==> config.mk <==
export PLATFORM = asap7
export DESIGN_NAME = zigbee_frame_ctrl
export DESIGN_NICKNAME = d
export VERILOG_FILES = /design/src/rtl/zigbee_frame_ctrl.sv
export SDC_FILE = /design/constraint.sdc
export NUM_CORES = 1
export LEC_CHECK = 0
export BUFFER_PORTS_ARGS = -buffer_cell BUFx4_ASAP7_75t_R
export CAP_MARGIN = 20
export CORE_AREA = 3 3 12.2 12.4
export CORNER = TC
export DETAILED_ROUTE_END_ITERATION = 16
export DIE_AREA = 0 0 15.2 15.4
export GPL_ROUTABILITY_DRIVEN = 0
export GPL_TIMING_DRIVEN = 0
export MAX_ROUTING_LAYER = M5
export PLACE_DENSITY = 0.69
export SYNTH_ARGS = -nofsm -noshare
export SYNTH_HDL_FRONTEND = slang
export SYNTH_SLANG_ARGS = --single-unit
==> constraint.sdc <==
# times in ps, capacitances in fF
create_clock -name i_clk -period 430 [get_ports i_clk]
set_input_delay 86 -clock i_clk [delete_from_list [all_inputs] [get_ports i_clk]]
set_output_delay 86 -clock i_clk [all_outputs]
set_load 1 [all_outputs]
==> src/rtl/zigbee_frame_ctrl.sv <==
// zigbee_frame_ctrl: 802.15.4 receive framer gating PSDU nibbles from the CDR into the FIFO.
// Defining FRAME_CRC_EN adds a CRC-16 FCS check driving o_crc_ok.
module zigbee_frame_ctrl #(
    parameter int PRE_MIN_BITS = 32,
    parameter int TIMEOUT_CYC  = 1024
) (
    input  logic       i_clk,
    input  logic       i_rst,
    input  logic       i_rx_en,
    input  logic       i_cdr_data,
    input  logic       i_cdr_flag,
    input  logic       i_fifo_full,
    output logic       o_fifo_wr_en,
    output logic [3:0] o_fifo_data,
    output logic       o_frame_active,
    output logic       o_frame_done,
    output logic       o_frame_err,
    output logic [1:0] o_err_code,
    output logic [6:0] o_len,
    output logic       o_crc_ok
);
    localparam int TW = $clog2(TIMEOUT_CYC + 1);

    typedef enum logic [1:0] {HUNT_PRE, HUNT_SFD, LEN, PAYLOAD} state_e;

    state_e        state_q, state_d;
    logic [7:0]    sr_q, sr_d;
    logic [9:0]    cnt_q, cnt_d;
    logic [TW-1:0] tmo_q, tmo_d;
    logic          wr_q, wr_d, done_q, done_d, err_q, err_d, ok_q, ok_d;
    logic [3:0]    data_q, data_d;
    logic [1:0]    code_q, code_d, abort;
    logic [6:0]    len_q, len_d;
    logic          in_frame, tmo_hit, ok_done;
`ifdef FRAME_CRC_EN
    logic [15:0]   crc_q, crc_d, crc_nx;
`endif

    assign in_frame = (state_q == LEN) || (state_q == PAYLOAD);

    always_comb begin
        state_d = state_q;
        sr_d    = sr_q;
        cnt_d   = cnt_q;
        tmo_d   = '0;
        wr_d    = 1'b0;
        data_d  = data_q;
        done_d  = 1'b0;
        err_d   = 1'b0;
        code_d  = code_q;
        len_d   = len_q;
        ok_d    = ok_q;
        abort   = 2'd0;
        tmo_hit = 1'b0;
`ifdef FRAME_CRC_EN
        crc_d   = crc_q;
        crc_nx  = {1'b0, crc_q[15:1]} ^ ((crc_q[0] ^ i_cdr_data) ? 16'h8408 : 16'h0000);
        ok_done = (crc_nx == 16'h0000) && (len_q >= 7'd2);
`else
        ok_done = 1'b1;
`endif
        if (i_rx_en) begin
            if (i_cdr_flag)
                sr_d = {i_cdr_data, sr_q[7:1]};
            // a bit strobe always clears the timer, so it wins over a same-cycle timeout
            tmo_d   = (in_frame && !i_cdr_flag) ? tmo_q + 1'b1 : '0;
            tmo_hit = in_frame && !i_cdr_flag && (tmo_d == TW'(TIMEOUT_CYC));
            case (state_q)
                HUNT_PRE: if (i_cdr_flag) begin
                    cnt_d = i_cdr_data ? '0 : cnt_q + 10'd1;
                    if (!i_cdr_data && (cnt_q + 10'd1 == 10'(PRE_MIN_BITS))) begin
                        state_d = HUNT_SFD;
                        cnt_d   = '0;
                    end
                end
                HUNT_SFD: if (i_cdr_flag && (cnt_q != '0 || i_cdr_data)) begin
                    cnt_d = cnt_q + 10'd1;
                    if (sr_d == 8'hA7) begin
                        state_d = LEN;
                        cnt_d   = '0;
                        ok_d    = 1'b0;
`ifdef FRAME_CRC_EN
                        crc_d   = '0;
`endif
                    end else if (cnt_q == 10'd7) begin
                        state_d = HUNT_PRE;
                        cnt_d   = '0;
                    end
                end
                LEN: if (i_cdr_flag) begin
                    cnt_d = cnt_q + 10'd1;
                    if (cnt_q == 10'd7) begin
                        len_d   = sr_d[6:0];
                        cnt_d   = {sr_d[6:0], 3'b000};
                        state_d = PAYLOAD;
                        if (sr_d[6:0] == 7'd0)
                            abort = 2'd1;
                    end
                end else if (tmo_hit) begin
                    abort = 2'd3;
                end
                PAYLOAD: if (i_cdr_flag) begin
                    cnt_d = cnt_q - 10'd1;
`ifdef FRAME_CRC_EN
                    crc_d = crc_nx;
`endif
                    // cnt_q counts remaining bits; a nibble closes whenever cnt_q is 1 mod 4
                    if (cnt_q[1:0] == 2'd1) begin
                        if (i_fifo_full) begin
                            abort = 2'd2;
                        end else begin
                            wr_d   = 1'b1;
                            data_d = sr_d[7:4];
                            if (cnt_q == 10'd1) begin
                                done_d  = 1'b1;
                                code_d  = 2'd0;
                                ok_d    = ok_done;
                                state_d = HUNT_PRE;
                                cnt_d   = '0;
                            end
                        end
                    end
                end else if (tmo_hit) begin
                    abort = 2'd3;
                end
                default: state_d = HUNT_PRE;
            endcase
            if (abort != 2'd0) begin
                err_d   = 1'b1;
                code_d  = abort;
                ok_d    = 1'b0;
                state_d = HUNT_PRE;
                cnt_d   = '0;
            end
        end else begin
            state_d = HUNT_PRE;
            cnt_d   = '0;
            sr_d    = '0;
        end
    end

    always_ff @(posedge i_clk) begin
        if (i_rst) begin
            state_q <= HUNT_PRE;
            sr_q    <= '0;
            cnt_q   <= '0;
            tmo_q   <= '0;
            wr_q    <= 1'b0;
            data_q  <= '0;
            done_q  <= 1'b0;
            err_q   <= 1'b0;
            code_q  <= '0;
            len_q   <= '0;
            ok_q    <= 1'b0;
        end else begin
            state_q <= state_d;
            sr_q    <= sr_d;
            cnt_q   <= cnt_d;
            tmo_q   <= tmo_d;
            wr_q    <= wr_d;
            data_q  <= data_d;
            done_q  <= done_d;
            err_q   <= err_d;
            code_q  <= code_d;
            len_q   <= len_d;
            ok_q    <= ok_d;
        end
    end

`ifdef FRAME_CRC_EN
    always_ff @(posedge i_clk) begin
        if (i_rst)
            crc_q <= '0;
        else
            crc_q <= crc_d;
    end
`endif

    assign o_fifo_wr_en   = wr_q;
    assign o_fifo_data    = data_q;
    assign o_frame_active = in_frame;
    assign o_frame_done   = done_q;
    assign o_frame_err    = err_q;
    assign o_err_code     = code_q;
    assign o_len          = len_q;
    assign o_crc_ok       = ok_q;
endmodule
==> flow_summary.yaml <==
finish:
  syn_to_final_growth_pct: 13.6
  multi_input_comb_area_um2: 23.8
  fillers: 456
  drive_gt1_share_pct: 36.7
  fin_util_pct: 57.6
  num_antenna_cells: 0
  fin_nets: 378
  register_area_um2: 14.0
placed_design:
  portBuffers: 23
  place_hpwl_um: 653
  place_ws_ps: 49.9
timing:
  holdWs_ps: 39.8
  final-setup-viol-count: 0
  max_freq_ghz: 2.87
  skew_ps: 5.60
  setup_ws_ps: 81.4
  setup_tns_ps: 0
  final_hold_viol_count: 0
  finalCritPeriodShare_pct: 81.1
  finalCriticalPeriod_ps: 349
  worst_pin_slew_ps: 66.9
  max_slew_margin_pct: 79.1
  rsz0062_at_grt: "false"
  slew_violations: 0
route:
  routed_wirelength_um: 844
  dr.first_iter.drc_count: 78
  drcViolationCount: 0
  wire_per_inst_um: 1.92
  num_vias: 3011
  vias_per_cell: 6.86
  final_antenna_net_count: 0
  drt-pass1-iter-count: 2
clock_tree:
  cts.sinks: 48
  clk_path_buf_depth: 2
  h-tree-depth: 2
  hold_buffers: 0
  post-cts-setup-buffers: 0
  clkTransAtPathRegs_ps: 47
  cts_tree: "done"
  root_buffer: "BUFx2"
  cts_made_buffers: 5
  insertion_delay_ps: 59
  ctsResizeCount: 0
logic_synthesis:
  syn_inst: 342
  ys_types: 29
  ys.flop_type: "DFFHQNx1"
  synth_nets: 348
  synth.avg_cell_area_um2: 0.121
  synth_seq_cells: 48
  synth-async-reset-ratio_pct: 0
  yosysSeqAreaShare_pct: 33.9
  ys_warn_count: 1
  synth.cell_area_um2: 41.2
floorplanning:
  fp.dieW_um: 15.2
  ios: 24
  start_util_pct: 50.7
  core_um2: 81.3
  die_y_um: 15.4
  design.die.area_um2: 234
  rows: 33
grt:
  grt.total_usage_pct: 5.59
  use_m3_pct: 8.18
  grt_max_degree: 16
  grt_most_used_layer: "M2"
  grt_use_m4_pct: 0.992
  grt_overflow_total: 0
  grt_pass1_vias: 2727
  grt_pass1_wl_mm: 1.34
  use_m2_pct: 10.6
min_path:
  hold_path_class: "primary input to flop"
pwr:
  power.density_nw_per_um2: 5570
  irDropWorstVdd_mv: 2.25
  p_leak_nw: 47.6
critical_path:
  cp-start-kind: "flop"
  worstPathRequired_ps: 490
  critPathTopFamily: "simple AND/OR/NAND/NOR gates"
  cp.arrival_ps: 409
  crit_top_cell: "NOR2x1"
  cp_num_buf_inv: 1
  slowest_stage: "DFFHQNx1"
  path_class: "flop to flop"
  cpPeakStageDelay_ps: 75
  crit_fanout: 10
  worstPathCellList: "OR5x1, OR4x1, NOR2x1, OR2x2, NOR2x1, BUFx2, OA211x2"
  cp-end-kind: "flop"
outcome:
  outcome: "completed"
run:
  maxCapViolations: 0
## flip-flops by register name, indices dropped and copies added, names as in the netlist
| register | cells |
|---|---|
| o_frame_err | 1 |
| sr_q | 8 |
| cnt_q | 10 |
| tmo_q | 11 |
| o_err_code | 2 |
| o_frame_done | 1 |
| o_fifo_data | 4 |
| o_crc_ok | 1 |
| o_fifo_wr_en | 1 |
| state_q | 2 |
| o_len | 7 |
## placed cells by master (no fill, tap or decap), types with 3 or more instances in the layout
cell,Yosys,layout
AO21x1,20,20
AND3x1,25,25
AO32x1,5,5
AOI21x1,6,6
OR2x2,8,8
OA211x2,23,23
XOR2x2,4,4
OAI21x1,7,7
DFFHQNx1,48,48
INVx1,45,45
AOI211x1,3,3
OA21x2,24,24
AND4x1,13,13
NOR2x1,17,17
AND2x2,21,21
NAND2x1,22,22
BUFx2,16,21
XNOR2x2,5,5
OR3x1,7,7
OR4x1,4,4
OR5x1,4,4
BUFx4,0,23
AND5x1,4,4
## logic make-up after synthesis
| kind of cell | share of synthesized area (%) |
|---|---|
| buffers and inverters | 8.45 |
| AND/OR/NAND/NOR | 29.2 |
| AO/OA/AOI/OAI | 24.9 |
| XOR/XNOR | 3.50 |
| flip-flops | 33.9 |
## worst paths after layout
kind         startpoint        to  slack (ps)  cells after the start
max reg2reg    tmo_q[0]  cnt_q[5]          81                      7
min reg2reg    o_len[3]  o_len[3]          58                      1
max            tmo_q[0]  cnt_q[5]          81                      7
min               i_rst  o_crc_ok          40                      2
## layer usage
metal,routed length [µm],up-vias
M7,0,-
M6,0,0
M5,18,0
M4,60,21
M3,392,108
M2,372,1635
M1,-,1247
## report_power, final
part / internal, mW / switching, mW / total [mW]
logic: 0.00839 / 0.0126 / 0.0210
registers: 0.132 / 0.00137 / 0.133
clock network: 0.0620 / 0.0449 / 0.107
## worst register-to-register path, stage by stage (launching register included)
cell and delay (ps):
DFFHQNx1 75, OR5x1 62, OR4x1 60, NOR2x1 24, OR2x2 30, NOR2x1 18, BUFx2 38, OA211x2 45
## stage by stage
stage	instance area [µm²]	total power, mW	instances
after floorplan	41.2	0.156	342
after global placement	45.5	0.160	431
after global routing	46.9	0.266	439
after detailed placement	45.5	0.160	431
final	46.9	0.261	439
after CTS	46.9	0.262	439
## synthesized netlist by cell type, types with 3 or more instances
cell type  instances  area (µm²)
AND4x1            13        1.33
AOI211x1           3       0.525
OAI21x1            7       0.816
OR4x1              4       0.408
BUFx2             16        1.17
INVx1             45        1.97
NAND2x1           22        1.92
OR5x1              4       0.467
XOR2x2             4       0.642
AO32x1             5       0.583
NOR2x1            17        1.49
OA21x2            24        2.45
AOI21x1            6       0.700
AND3x1            25        2.19
OR2x2              8       0.700
XNOR2x2            5       0.802
DFFHQNx1          48        14.0
AND2x2            21        1.84
AND5x1             4       0.467
OR3x1              7       0.612
OA211x2           23        2.68
AO21x1            20        1.75
## cell type report
class | count | area share [%]
multi-input combinational | 230 | 50.7
sequential | 48 | 29.9
timing repair buffer | 23 | 5.01
inverter | 45 | 4.20
tap | 66 | 4.11
buffer | 19 | 3.23
clock buffer | 8 | 2.89
(Power assumes the default switching activity.)
